File: config.mk
export PLATFORM = asap7
export DESIGN_NAME = serial_preamble_tx_flat
export DESIGN_NICKNAME = d
export VERILOG_FILES = /design/src/rtl/serial_tx_pkg.sv /design/src/rtl/serial_preamble_tx_if.sv /design/src/rtl/serial_piso.sv /design/src/rtl/serial_preamble_tx.sv /design/src/flat_wrapper.sv
export SDC_FILE = /design/constraint.sdc
export NUM_CORES = 1
export LEC_CHECK = 0
export ABC_AREA = 1
export BUFFER_PORTS_ARGS = -buffer_cell BUFx4_ASAP7_75t_R
export CORE_ASPECT_RATIO = 1.75
export CORE_UTILIZATION = 35
export CORNER = TC
export DETAILED_ROUTE_END_ITERATION = 8
export SETUP_SLACK_MARGIN = 10.0
export SYNTH_ARGS = -nofsm -noshare
export SYNTH_HDL_FRONTEND = slang
export SYNTH_SLANG_ARGS = --single-unit
File: constraint.sdc
# times in ps, capacitances in fF
create_clock -name clk -period 740 [get_ports clk]
set_input_delay 37 -clock clk [delete_from_list [all_inputs] [get_ports clk]]
set_output_delay 37 -clock clk [all_outputs]
set_load 5 [all_outputs]
File: src/rtl/serial_tx_pkg.sv
// Shared types and constants for the serial preamble transmitter.
//   tx_state_t : transmitter FSM state encoding (also exposed on the debug port)
//   PRE_BIT    : level driven during the preamble
//   GUARD_BIT  : level driven during the trailing guard
//   max3       : helper for sizing the shared down-counter
package serial_tx_pkg;

  typedef enum logic [2:0] {
    TX_IDLE  = 3'd0,
    TX_PRE   = 3'd1,
    TX_DATA  = 3'd2,
    TX_PAR   = 3'd3,
    TX_GUARD = 3'd4
  } tx_state_t;

  localparam logic PRE_BIT   = 1'b1;
  localparam logic GUARD_BIT = 1'b0;

  function automatic int max3(input int a, input int b, input int c);
    int m;
    m = (a > b) ? a : b;
    return (m > c) ? m : c;
  endfunction

endpackage

File: src/rtl/serial_preamble_tx_if.sv
// Word-in / bit-out bundle of the serial preamble transmitter.
//   in_valid  producer has a word         in_ready  transmitter can take a word
//   in_data   payload word                out       serial bit
//   out_valid out carries a frame bit     busy      frame in progress
//   done      pulse with the last guard bit
// Handshake: a word transfers on a rising clk edge where in_valid and in_ready
// are both high. in_data is only looked at on that edge; the producer may
// change it freely at any other time. in_ready never depends on in_valid.
// Modports: slave = transmitter side, master = producer / line-monitor side.
interface serial_preamble_tx_if #(
  parameter int DATA_W = 8
);
  logic              in_valid;
  logic              in_ready;
  logic [DATA_W-1:0] in_data;
  logic              out;
  logic              out_valid;
  logic              busy;
  logic              done;

  modport slave (
    input  in_valid, in_data,
    output in_ready, out, out_valid, busy, done
  );

  modport master (
    output in_valid, in_data,
    input  in_ready, out, out_valid, busy, done
  );
endinterface

File: src/rtl/serial_piso.sv
// Parallel-in serial-out shifter for the payload, LSB first.
//   clk, rst_n : clock, synchronous active-low reset
//   load       : capture din (takes priority over shift)
//   shift      : advance one bit toward the LSB
//   din        : parallel payload
//   sout       : current LSB of the held word
//   parity     : even parity of the captured word (only with SERIAL_TX_PARITY_EN)
// Optional feature macro: SERIAL_TX_PARITY_EN.
module serial_piso #(
  parameter int DATA_W = 8
) (
  input  logic              clk,
  input  logic              rst_n,
  input  logic              load,
  input  logic              shift,
  input  logic [DATA_W-1:0] din,
`ifdef SERIAL_TX_PARITY_EN
  output logic              parity,
`endif
  output logic              sout
);

  logic [DATA_W-1:0] sr;

  always_ff @(posedge clk) begin
    if (!rst_n) begin
      sr <= '0;
    end else if (load) begin
      sr <= din;
    end else if (shift) begin
      // Logical shift keeps DATA_W=1 legal (no sub-range slice needed).
      sr <= sr >> 1;
    end
  end

`ifdef SERIAL_TX_PARITY_EN
  // Parity is frozen at load time so it reflects the word as accepted.
  always_ff @(posedge clk) begin
    if (!rst_n) begin
      parity <= 1'b0;
    end else if (load) begin
      parity <= ^din;
    end
  end
`endif

  assign sout = sr[0];

endmodule

File: src/rtl/serial_preamble_tx.sv
// Serial frame transmitter: takes a word over valid/ready and emits, one bit
// per clock, PRE_LEN ones, DATA_W payload bits LSB first, an optional even
// parity bit, then GUARD_LEN zeros.
//   clk, rst_n : clock, synchronous active-low reset
//   bus        : serial_preamble_tx_if.slave (in_valid/in_ready/in_data,
//                out/out_valid/busy/done)
//   dbg_state  : current FSM state
// Optional feature macro: SERIAL_TX_PARITY_EN (adds the TX_PAR state).
module serial_preamble_tx
  import serial_tx_pkg::*;
#(
  parameter int DATA_W    = 8,
  parameter int PRE_LEN   = 3,
  parameter int GUARD_LEN = 1
) (
  input  logic                  clk,
  input  logic                  rst_n,
  serial_preamble_tx_if.slave   bus,
  output tx_state_t             dbg_state
);

  localparam int MAX_LEN = max3(PRE_LEN, DATA_W, GUARD_LEN);
  localparam int CNT_W   = $clog2(MAX_LEN + 1);

  tx_state_t        state;
  logic [CNT_W-1:0] cnt;      // bits left in the current state, minus one
  logic             out_q;
  logic             out_valid_q;
  logic             done_q;
  logic             accept;
  logic             shift_en;
  logic             piso_bit;
`ifdef SERIAL_TX_PARITY_EN
  logic             par_bit;
`endif

  assign accept   = bus.in_valid && (state == TX_IDLE);
  // A payload bit leaves the shifter on every edge that registers one onto out.
  assign shift_en = ((state == TX_PRE)  && (cnt == '0)) ||
                    ((state == TX_DATA) && (cnt != '0));

  serial_piso #(.DATA_W(DATA_W)) u_piso (
    .clk    (clk),
    .rst_n  (rst_n),
    .load   (accept),
    .shift  (shift_en),
    .din    (bus.in_data),
`ifdef SERIAL_TX_PARITY_EN
    .parity (par_bit),
`endif
    .sout   (piso_bit)
  );

  // out/out_valid/done are registered alongside the state so that each
  // registered bit belongs to the state being entered on the same edge.
  always_ff @(posedge clk) begin
    if (!rst_n) begin
      state       <= TX_IDLE;
      cnt         <= '0;
      out_q       <= 1'b0;
      out_valid_q <= 1'b0;
      done_q      <= 1'b0;
    end else begin
      done_q <= 1'b0;
      case (state)
        TX_IDLE: begin
          if (accept) begin
            state       <= TX_PRE;
            cnt         <= CNT_W'(PRE_LEN - 1);
            out_q       <= PRE_BIT;
            out_valid_q <= 1'b1;
          end else begin
            out_q       <= 1'b0;
            out_valid_q <= 1'b0;
          end
        end
        TX_PRE: begin
          if (cnt == '0) begin
            state <= TX_DATA;
            cnt   <= CNT_W'(DATA_W - 1);
            out_q <= piso_bit;
          end else begin
            cnt   <= cnt - 1'b1;
            out_q <= PRE_BIT;
          end
        end
        TX_DATA: begin
          if (cnt == '0) begin
`ifdef SERIAL_TX_PARITY_EN
            state <= TX_PAR;
            cnt   <= '0;
            out_q <= par_bit;
`else
            state  <= TX_GUARD;
            cnt    <= CNT_W'(GUARD_LEN - 1);
            out_q  <= GUARD_BIT;
            done_q <= (GUARD_LEN == 1);
`endif
          end else begin
            cnt   <= cnt - 1'b1;
            out_q <= piso_bit;
          end
        end
`ifdef SERIAL_TX_PARITY_EN
        TX_PAR: begin
          state  <= TX_GUARD;
          cnt    <= CNT_W'(GUARD_LEN - 1);
          out_q  <= GUARD_BIT;
          done_q <= (GUARD_LEN == 1);
        end
`endif
        TX_GUARD: begin
          if (cnt == '0) begin
            state       <= TX_IDLE;
            out_q       <= 1'b0;
            out_valid_q <= 1'b0;
          end else begin
            cnt    <= cnt - 1'b1;
            out_q  <= GUARD_BIT;
            done_q <= (cnt == CNT_W'(1));
          end
        end
        default: begin
          state       <= TX_IDLE;
          cnt         <= '0;
          out_q       <= 1'b0;
          out_valid_q <= 1'b0;
        end
      endcase
    end
  end

  assign bus.in_ready  = (state == TX_IDLE);
  assign bus.busy      = (state != TX_IDLE);
  assign bus.out       = out_q;
  assign bus.out_valid = out_valid_q;
  assign bus.done      = done_q;
  assign dbg_state     = state;

endmodule
File: src/flat_wrapper.sv
// flat-port wrapper written by rule: the top's interface ports become plain ports
module serial_preamble_tx_flat import serial_tx_pkg::*;
#(
  parameter int DATA_W    = 8,
  parameter int PRE_LEN   = 3,
  parameter int GUARD_LEN = 1
)
  (clk, rst_n, dbg_state, bus_in_valid, bus_in_data, bus_in_ready, bus_out, bus_out_valid, bus_busy, bus_done);
  serial_preamble_tx_if #(.DATA_W(DATA_W)) bus_i ();
  input  logic clk;
  input  logic rst_n;
  output tx_state_t dbg_state;
  input wire logic [$bits(bus_i.in_valid)-1:0] bus_in_valid;
  input wire logic [$bits(bus_i.in_data)-1:0] bus_in_data;
  output wire logic [$bits(bus_i.in_ready)-1:0] bus_in_ready;
  output wire logic [$bits(bus_i.out)-1:0] bus_out;
  output wire logic [$bits(bus_i.out_valid)-1:0] bus_out_valid;
  output wire logic [$bits(bus_i.busy)-1:0] bus_busy;
  output wire logic [$bits(bus_i.done)-1:0] bus_done;
  assign bus_i.in_valid = bus_in_valid;
  assign bus_i.in_data = bus_in_data;
  assign bus_in_ready = bus_i.in_ready;
  assign bus_out = bus_i.out;
  assign bus_out_valid = bus_i.out_valid;
  assign bus_busy = bus_i.busy;
  assign bus_done = bus_i.done;
  serial_preamble_tx #(.DATA_W(DATA_W), .PRE_LEN(PRE_LEN), .GUARD_LEN(GUARD_LEN)) u_core (.clk(clk), .rst_n(rst_n), .bus(bus_i), .dbg_state(dbg_state));
endmodule
==> results of run 1 <==
==> sequential cells by signal, summed over array words and instances (netlist names) <==
name and cells:
u_core.u_piso.sr 8, u_core.cnt 4, u_core.dbg_state 3, u_core.bus.done 1, u_core.bus.out 1, u_core.bus.out_valid 1
==> cell usage after synthesis (all sizes together) <==
library cell	count	area [um2]
INV	28	1.27
BUF	5	0.598
AND4	1	0.102
XNOR2	1	0.160
OR3	1	0.0875
XOR2	2	0.321
AOI22	1	0.146
OAI22	1	0.146
AOI21	9	1.05
AND2	8	0.816
NOR2	25	2.83
AND3	1	0.0875
AO21	4	0.350
NAND3	3	0.612
OA21	1	0.102
DFFHQN	18	5.25
OAI21	24	2.80
NAND2	17	1.72
==> per-layer routing <==
metal / up-vias / routed length [um] / GRT usage (%)
M3: 44 / 167 / 10.7
M1: 497 / - / -
M5: 0 / 12 / 1.87
M4: 11 / 21 / 1.63
M6: 0 / 0 / 0
M7: - / 0 / 0
M2: 627 / 95 / 7.65
==> report_power, final <==
group	total (mW)	switching, mW	internal (mW)
Sequential	0.0547	0.0102	0.0445
Clock	0.0131	0.00889	0.00425
Combinational	0.129	0.0777	0.0508
==> cell families after synthesis <==
kind of cell / count (synthesis)
xor gates and xnor gates: 3
buffers and inverters: 33
DFF: 18
and+or+nand+nor: 56
AOI/OAI and AO/OA: 40
==> worst max-delay path by stage <==
stage / start / endpoint / cells after the start
CTS: u_core.dbg_state[1]$_SDFFE_PN0P_ / u_core.u_piso.sr[4]$_SDFFE_PN0P_ / 5
detailed placement: u_core.dbg_state[1]$_SDFFE_PN0P_ / u_core.u_piso.sr[0]$_SDFFE_PN0P_ / 5
floorplan: u_core.dbg_state[2]$_SDFFE_PN0P_ / u_core.u_piso.sr[0]$_SDFFE_PN0P_ / 6
global placement: u_core.dbg_state[1]$_SDFFE_PN0P_ / u_core.u_piso.sr[0]$_SDFFE_PN0P_ / 5
global route: u_core.dbg_state[1]$_SDFFE_PN0P_ / u_core.u_piso.sr[3]$_SDFFE_PN0P_ / 5
finish: u_core.dbg_state[1]$_SDFFE_PN0P_ / u_core.u_piso.sr[2]$_SDFFE_PN0P_ / 5
==> stage by stage <==
stage               hold slack, ps  instance area [um2]  cells
CTS                           19.9                 21.9    236
floorplan                     46.9                 18.4    150
finish                        20.1                 21.9    236
global route                  19.7                 21.9    236
global placement              67.4                 21.7    233
detailed placement            67.8                 21.7    233
==> worst max-delay path, stage by stage, from the launching register on <==
cell,delay (ps)
DFFHQNx1,97
NAND3x2,64
NOR2x2,32
AOI21x1,71
AND2x2,44
NOR2x2,11
==> area by class of cell <==
type	count	area, um2	area share, %
multi-input combinational	99	11.3	51.6
timing repair buffer	18	1.84	8.37
sequential	18	5.25	23.9
clock buffer	3	0.219	0.997
tap	70	2.04	9.30
inverter	28	1.27	5.78
==> impl_metrics.csv, run 1 <==
group,metric,value,unit
floorplanning,start_util,35.8,%
clock_tree,cts_setup_buffers,0,
worst_setup_path,crit_path_end_kind,"flip-flop",
final_layout,final_common_cell,"INVx1",
clock_tree,cts-root-buf,"BUFx2",
clock_tree,numCtsBuffers,3,
outcome,status,"finished clean",
min_path,hold_class,"input port to flip-flop",
clock_tree,cts.repair.resized,0,
synth,synth-simple-area-share,33.9,%
place,io_buffers,18,
synth,synth_cells,150,
synth,ys_types,25,
sta,max_freq,3.06,GHz
synth,synth_xor_area_share,2.61,%
global_routing,grt_max_degree,16,
synth,avgSynthCellArea,0.123,um2
pwr,vdd_drop_max,3.61,mV
sta,fin_crit,327,ps
floorplanning,io_pins,19,
route,wl_per_cell,1.26,um
final_layout,area_growth,19.0,%
worst_setup_path,r2r_slack,413,ps
route,vias_per_cell,5.00,
synth,synth_comb_area_leader,"simple AND/OR/NAND/NOR gates",
place,gp_congestion,0.499,
global_routing,grt_pass1_wl,516,um
route,drcViolationCount,0,
pwr,report.power.total,0.196,mW
sta,tns,0,ps
pwr,power.density,8950,mW/mm2
route,routed_wl,297,um
synth,synth_fa_ha_area_share,0,%
final_layout,final_nets,179,
clock_tree,cts.clk_slew.worst_paths,32,ps
place,post-place-ws,415,ps
floorplanning,core_area,51.5,um2
worst_setup_path,rr_startpoint,"u_core.dbg_state[1]$_SDFFE_PN0P_",
final_layout,fill_cells,296,
min_path,hold_depth,3,
synth,synth_fp_nets,161,
run,maxCapViolations,0,
global_routing,grt.total_usage,4.55,%
sta,rsz0062_at_grt,"false",
synth,yosys_warnings,1,
route,first_iter_violations,3,
clock_tree,clock_latency,45,ps
clock_tree,h-tree-depth,1,
global_routing,grt_pass1_vias,1225,
worst_setup_path,critPathMaxFanout,15,
sta,clock_skew,3.85,ps
clock_tree,cts_buffer_depth,2,
worst_setup_path,worstPathArrival,370,ps
worst_setup_path,r2r_cells,5,
sta,maxSlewHeadroom,57.6,%
sta,setup_slack,413,ps
sta,final-setup-viol-count,0,
worst_setup_path,r2r_end,"u_core.u_piso.sr[2]$_SDFFE_PN0P_",
pwr,p_leak,16.5,nW
floorplanning,die-width,7.49,um
floorplanning,die_h,11.6,um
synth,ys_seq_elements,18,
final_layout,final_util,42.6,%
min_path,worstHoldStart,"bus_in_data[7]",
place,dp_hpwl,250,um
worst_setup_path,start_kind,"flip-flop",
final_layout,antennaDiodeCount,0,
route,drt-pass1-iter-count,2,
synth,synth-compound-area-share,24.9,%
worst_setup_path,critPathRequiredTime,783,ps
synth,syn_area,18.4,um2
clock_tree,cts_sinks,18,
min_path,worstHoldEndpoint,"u_core.u_piso.sr[7]$_SDFFE_PN0P_",
sta,fin_crit_sh,44.1,%
floorplanning,row_count,35,
route,vias,1179,
sta,final_max_slew_viol_count,0,
final_layout,layout_common_cells,"INVx1, OAI21x1, BUFx4, DFFHQNx1, NOR2x1",
clock_tree,cts_tree,"built",
global_routing,grt_overflow,0,
sta,hold_viol,0,
sta,worstMarginPinSlew,136,ps
synth,yosysSeqAreaShare,28.5,%
clock_tree,ctsHoldBuffers,0,
route,ant_nets,0,
worst_setup_path,critical_path_class,"flip-flop to flip-flop",
final_layout,drive_gt1_share,31.3,%
floorplanning,fp.dieArea,86.9,um2
Power figures use the tool's default switching activity.
==> run 2, diff against run 1 <==
==> constraint.sdc (replaced) <==
# times in ps, capacitances in fF
create_clock -name clk -period 280 [get_ports clk]
set_input_delay 14 -clock clk [delete_from_list [all_inputs] [get_ports clk]]
set_output_delay 14 -clock clk [all_outputs]
set_load 5 [all_outputs]
==> impl_metrics.csv, run 2 (synthesis results as in run 1) <==
group,metric,value,unit
final_layout,largest_reg_flops,8,
pwr,power.density,23900,mW/mm2
final_layout,area_growth,22.4,%
worst_setup_path,max_stage_delay,86,ps
place,gp_congestion,0.509,
worst_setup_path,crit_path_end_kind,"output pin",
place,io_buffers,18,
final_layout,layout_common_cells,"INVx1, OAI21x1, BUFx4, DFFHQNx1, NOR2x1",
sta,hold_viol,0,
final_layout,final_nets,185,
sta,fin_crit,259,ps
run,maxCapViolations,0,
sta,fin_crit_sh,92.4,%
clock_tree,cts_buffer_depth,2,
clock_tree,cts-root-buf,"BUFx2",
min_path,hold_depth,3,
min_path,hold_class,"input port to flip-flop",
sta,maxSlewHeadroom,70.2,%
route,drcViolationCount,0,
place,placed_cell_area,22.1,um2
global_routing,grt.total_usage,4.74,%
final_layout,fill_cells,272,
pwr,p_leak,17.4,nW
global_routing,grt_pass1_vias,1264,
final_layout,ff_latch_area,5.28,um2
worst_setup_path,crit_start,"u_core.dbg_state[2]$_SDFFE_PN0P_",
worst_setup_path,rr_startpoint,"u_core.cnt[0]$_SDFFE_PN0P_",
global_routing,grt_max_degree,16,
floorplanning,fp.dieArea,86.9,um2
route,ant_nets,0,
final_layout,multi_input_area,11.3,um2
worst_setup_path,critPathRequiredTime,266,ps
worst_setup_path,worstPathArrival,245,ps
worst_setup_path,worstPathCellList,"NAND3x2 -> BUFx3 -> BUFx4",
clock_tree,clock_latency,46,ps
floorplanning,core_area,51.5,um2
global_routing,grt_overflow,0,
worst_setup_path,critical_path_class,"flip-flop to output pin",
clock_tree,numCtsBuffers,3,
floorplanning,die_h,11.6,um
route,wl_per_cell,1.28,um
floorplanning,row_count,35,
final_layout,antennaDiodeCount,0,
route,drt-pass1-iter-count,2,
worst_setup_path,worst_path_max_delay_cell,"DFFHQNx2",
route,vias,1208,
min_path,worstHoldStart,"rst_n",
clock_tree,cts_setup_buffers,0,
clock_tree,h-tree-depth,1,
sta,rsz0062_at_grt,"false",
final_layout,final_common_cell,"INVx1",
floorplanning,io_pins,19,
clock_tree,cts_tree,"built",
final_layout,drive_gt1_share,35.3,%
route,first_iter_violations,13,
sta,final_max_slew_viol_count,0,
sta,clock_skew,3.43,ps
sta,worstMarginPinSlew,95.3,ps
worst_setup_path,critPathMaxFanout,10,
sta,final-setup-viol-count,0,
sta,tns,0,ps
outcome,status,"finished clean",
route,routed_wl,310,um
place,dp_hpwl,260,um
clock_tree,cts.clk_slew.worst_paths,34,ps
worst_setup_path,r2r_cells,7,
final_layout,design_area,22.6,um2
route,vias_per_cell,4.97,
clock_tree,cts_sinks,18,
pwr,report.power.total,0.539,mW
floorplanning,start_util,35.8,%
global_routing,grt_pass1_wl,541,um
final_layout,top_register,"u_core.u_piso.sr",
worst_setup_path,start_kind,"flip-flop",
floorplanning,die-width,7.49,um
pwr,vdd_drop_max,7.81,mV
sta,max_freq,3.86,GHz
[run 2: cell types whose count changed in the layout (fill, tap and decap cells not counted)]
| cell | previous run | this run |
|---|---|---|
| BUFx2 | 3 | 5 |
| BUFx3 | 0 | 4 |
| BUFx4f | 0 | 1 |
| DFFHQNx1 | 18 | 16 |
| DFFHQNx2 | 0 | 2 |
[run 2: metal layers]
metal / global-route usage [%] / vias up / routed length, um
M7: 0 / - / 0
M6: 0 / 0 / 0
M5: 1.83 / 0 / 11
M4: 1.67 / 11 / 17
M3: 10.4 / 34 / 172
M2: 8.96 / 653 / 109
M1: - / 510 / -
[run 2: worst max-delay path: cells and delay by family, from the launching register on]
family        cells  cell delay [ps]
flops             1               86
buf+inv           2               74
simple gates      1               33
[run 2: what timing repair did]
| item | in CTS | in global routing |
|---|---|---|
| hold buffers | 2 | 0 |
| endpoints found under the hold margin | 2 | 0 |
| gates resized for setup | 0 | 2 |
| setup endpoints to repair | 0 | 1 |
[run 2: cell type report]
type | instances | share of cell area (%)
clock buffer | 4 | 1.48
inverter | 28 | 5.62
multi-input combinational | 99 | 50.2
sequential | 18 | 23.4
tap | 70 | 9.04
timing repair buffer | 24 | 10.3
[run 2: through the flow]
stage | setup slack [ps] | hold slack, ps | std cells | util (%)
after floorplan | 40.1 | 23.9 | 150 | -
after global placement | 22.4 | 50.8 | 237 | 42.8
final | 21.3 | 1.57 | 243 | 43.8
after CTS | 12.4 | 1.34 | 243 | 43.8
after detailed placement | 21.7 | 50.4 | 237 | 42.8
after global routing | 11.2 | 0.419 | 243 | 43.8
[run 2: path summary, 6_finish.rpt]
| check | to | slack (ps) |
|---|---|---|
| setup / recovery | bus_busy | 21 |
| hold / removal | u_core.u_piso.sr[1]$_SDFFE_PN0P_ | 2 |
| setup reg to reg | u_core.u_piso.sr[5]$_SDFFE_PN0P_ | 23 |
| hold reg to reg | u_core.bus.out_valid$_SDFFE_PN0P_ | 66 |
[run 2: power by group]
| group | total (mW) | internal (mW) | switching [mW] |
|---|---|---|---|
| clock | 0.0433 | 0.0176 | 0.0257 |
| combinational | 0.353 | 0.143 | 0.210 |
| sequential | 0.143 | 0.118 | 0.0252 |
==> run 3, diff against run 2 <==
--- a/config.mk
+++ b/config.mk
@@ -11,6 +11,7 @@
 export CORE_UTILIZATION = 35
 export CORNER = TC
 export DETAILED_ROUTE_END_ITERATION = 8
+export MAX_ROUTING_LAYER = M5
 export SETUP_SLACK_MARGIN = 10.0
 export SYNTH_ARGS = -nofsm -noshare
 export SYNTH_HDL_FRONTEND = slang
==> impl_metrics.csv, run 3 (synthesis results as in run 1) <==
group,metric,value,unit
outcome,status,"finished clean",
sta,tns,0,ps
pwr,switchingPower,0.259,mW
pwr,pwr-share-clk,8.0,%
sta,hold_viol,0,
sta,fin_crit_sh,92.4,%
worst_setup_path,r2r_slack,23,ps
route,wl_m2,111,um
global_routing,grt.total_usage,6.04,%
final_layout,area_growth,22.4,%
final_layout,final_common_cell,"INVx1",
sta,holdWs,1.54,ps
pwr,pwr-share-seq,26.6,%
route,wl_m3,157,um
final_layout,antennaDiodeCount,0,
final_layout,multi_input_area,11.3,um2
floorplanning,io_pins,19,
clock_tree,numCtsBuffers,3,
final_layout,fill_cells,280,
sta,fin_crit,259,ps
worst_setup_path,critPathRequiredTime,266,ps
worst_setup_path,start_kind,"flip-flop",
sta,worstMarginPinSlew,95.8,ps
final_layout,drive_gt1_share,35.3,%
final_layout,top_register,"u_core.u_piso.sr",
worst_setup_path,r2r_cells,7,
worst_setup_path,max_stage_delay,85,ps
worst_setup_path,worstPathCellList,"NAND3x2 -> BUFx3 -> BUFx4",
pwr,internal-power,0.279,mW
route,routed_wl,298,um
pwr,combPwrFrac,65.4,%
floorplanning,row_count,35,
final_layout,layout_common_cells,"INVx1, OAI21x1, BUFx4, DFFHQNx1, NOR2x1",
worst_setup_path,worstPathArrival,245,ps
worst_setup_path,rr_startpoint,"u_core.cnt[0]$_SDFFE_PN0P_",
run,maxCapViolations,0,
route,wl_per_cell,1.23,um
final_layout,ff_latch_area,5.28,um2
pwr,p_leak,17.4,nW
route,vias_per_cell,4.95,
worst_setup_path,worst_path_max_delay_cell,"DFFHQNx2",
clock_tree,clock_latency,46,ps
clock_tree,cts_buffer_depth,2,
sta,max_freq,3.87,GHz
worst_setup_path,critPathMaxFanout,10,
route,vias,1202,
global_routing,grt_max_degree,16,
clock_tree,cts-root-buf,"BUFx2",
place,gp_congestion,0.508,
worst_setup_path,r2r_end,"u_core.u_piso.sr[5]$_SDFFE_PN0P_",
route,drcViolationCount,0,
floorplanning,die-width,7.49,um
pwr,report.power.total,0.537,mW
floorplanning,core_area,51.5,um2
sta,clock_skew,3.43,ps
route,ant_nets,0,
worst_setup_path,critical_path_class,"flip-flop to output pin",
pwr,power.density,23800,mW/mm2
route,first_iter_violations,6,
pwr,vdd_drop_max,8.55,mV
clock_tree,cts_sinks,18,
global_routing,grt_pass1_vias,1271,
sta,final-setup-viol-count,0,
clock_tree,h-tree-depth,1,
route,drt-pass1-iter-count,2,
min_path,hold_class,"input port to flip-flop",
floorplanning,die_h,11.6,um
place,placed_cell_area,22.1,um2
final_layout,final_nets,185,
final_layout,largest_reg_flops,8,
pwr,p_sw_share,48.1,%
route,route.m4.wl,15,um
place,io_buffers,18,
global_routing,grt_pass1_wl,526,um
worst_setup_path,critPathCapture,"bus_busy",
worst_setup_path,crit_path_end_kind,"output pin",
sta,final_max_slew_viol_count,0,
place,dp_hpwl,248,um
sta,rsz0062_at_grt,"false",
sta,maxSlewHeadroom,70.1,%
worst_setup_path,path_buf_inv,2,
global_routing,grt_overflow,0,
clock_tree,cts_tree,"built",
worst_setup_path,crit_family,"flip-flops",
floorplanning,start_util,35.8,%
final_layout,final_util,43.8,%
clock_tree,cts.clk_slew.worst_paths,34,ps
final_layout,design_area,22.6,um2
worst_setup_path,crit_start,"u_core.dbg_state[2]$_SDFFE_PN0P_",
floorplanning,fp.dieArea,86.9,um2
worst_setup_path,crit_cells,3,
## run 3: cell counts in the layout (fill, tap and decap cells not counted)
Identical to the previous run, type by type.
## run 3: per-layer routing
metal,up-vias,global-route usage [%],share of wire [%]
M7,-,-,0
M6,0,-,0
M5,0,2.16,4.7
M4,13,1.30,5.0
M3,41,9.95,53
M2,638,9.08,37
M1,510,-,-
## run 3: worst min path at each step
stage,cells after the start,slack [ps],start,to
after floorplan,2,24,bus_in_data[7],u_core.u_piso.sr[7]$_SDFFE_PN0P_
after global placement,3,51,bus_in_data[7],u_core.u_piso.sr[7]$_SDFFE_PN0P_
after detailed placement,3,50,bus_in_data[7],u_core.u_piso.sr[7]$_SDFFE_PN0P_
after CTS,3,1,rst_n,u_core.u_piso.sr[2]$_SDFFE_PN0P_
after global routing,3,1,rst_n,u_core.u_piso.sr[4]$_SDFFE_PN0P_
final,3,2,rst_n,u_core.u_piso.sr[2]$_SDFFE_PN0P_
## run 3: final cells by class
cell class	count	area share (%)
Sequential cell	18	23.4
Clock buffer	4	1.48
Multi-Input combinational cell	99	50.2
Timing Repair Buffer	24	10.3
Tap cell	70	9.04
Inverter	28	5.62
## run 3: metrics by stage
step                setup slack, ps  std cells
floorplan                      40.1        150
global placement               22.6        237
detailed placement             21.1        237
CTS                            12.9        243
global route                   12.3        243
finish                         21.4        243
## run 3: what timing repair did
item	4_1_cts	5_1_grt
endpoints found under the hold margin	2	0
setup buffers	0	0
gates resized for setup	0	2
endpoints found under the setup margin	0	1
hold buffers	2	0
## run 3: power by group through the flow
stage	logic, mW	clock network [mW]	registers (mW)
6_report	0.351	0.0430	0.143
3_5_place_dp	0.353	0	0.147
5_1_grt	0.370	0.0459	0.145
4_1_cts	0.355	0.0438	0.143
2_1_floorplan	0.324	0	0.138
3_3_place_gp	0.351	0	0.146
## run 3: tightest hold or removal path: stages
cell and delay [ps]:
BUFx4 31, OAI21x1 12, NOR2x2 8
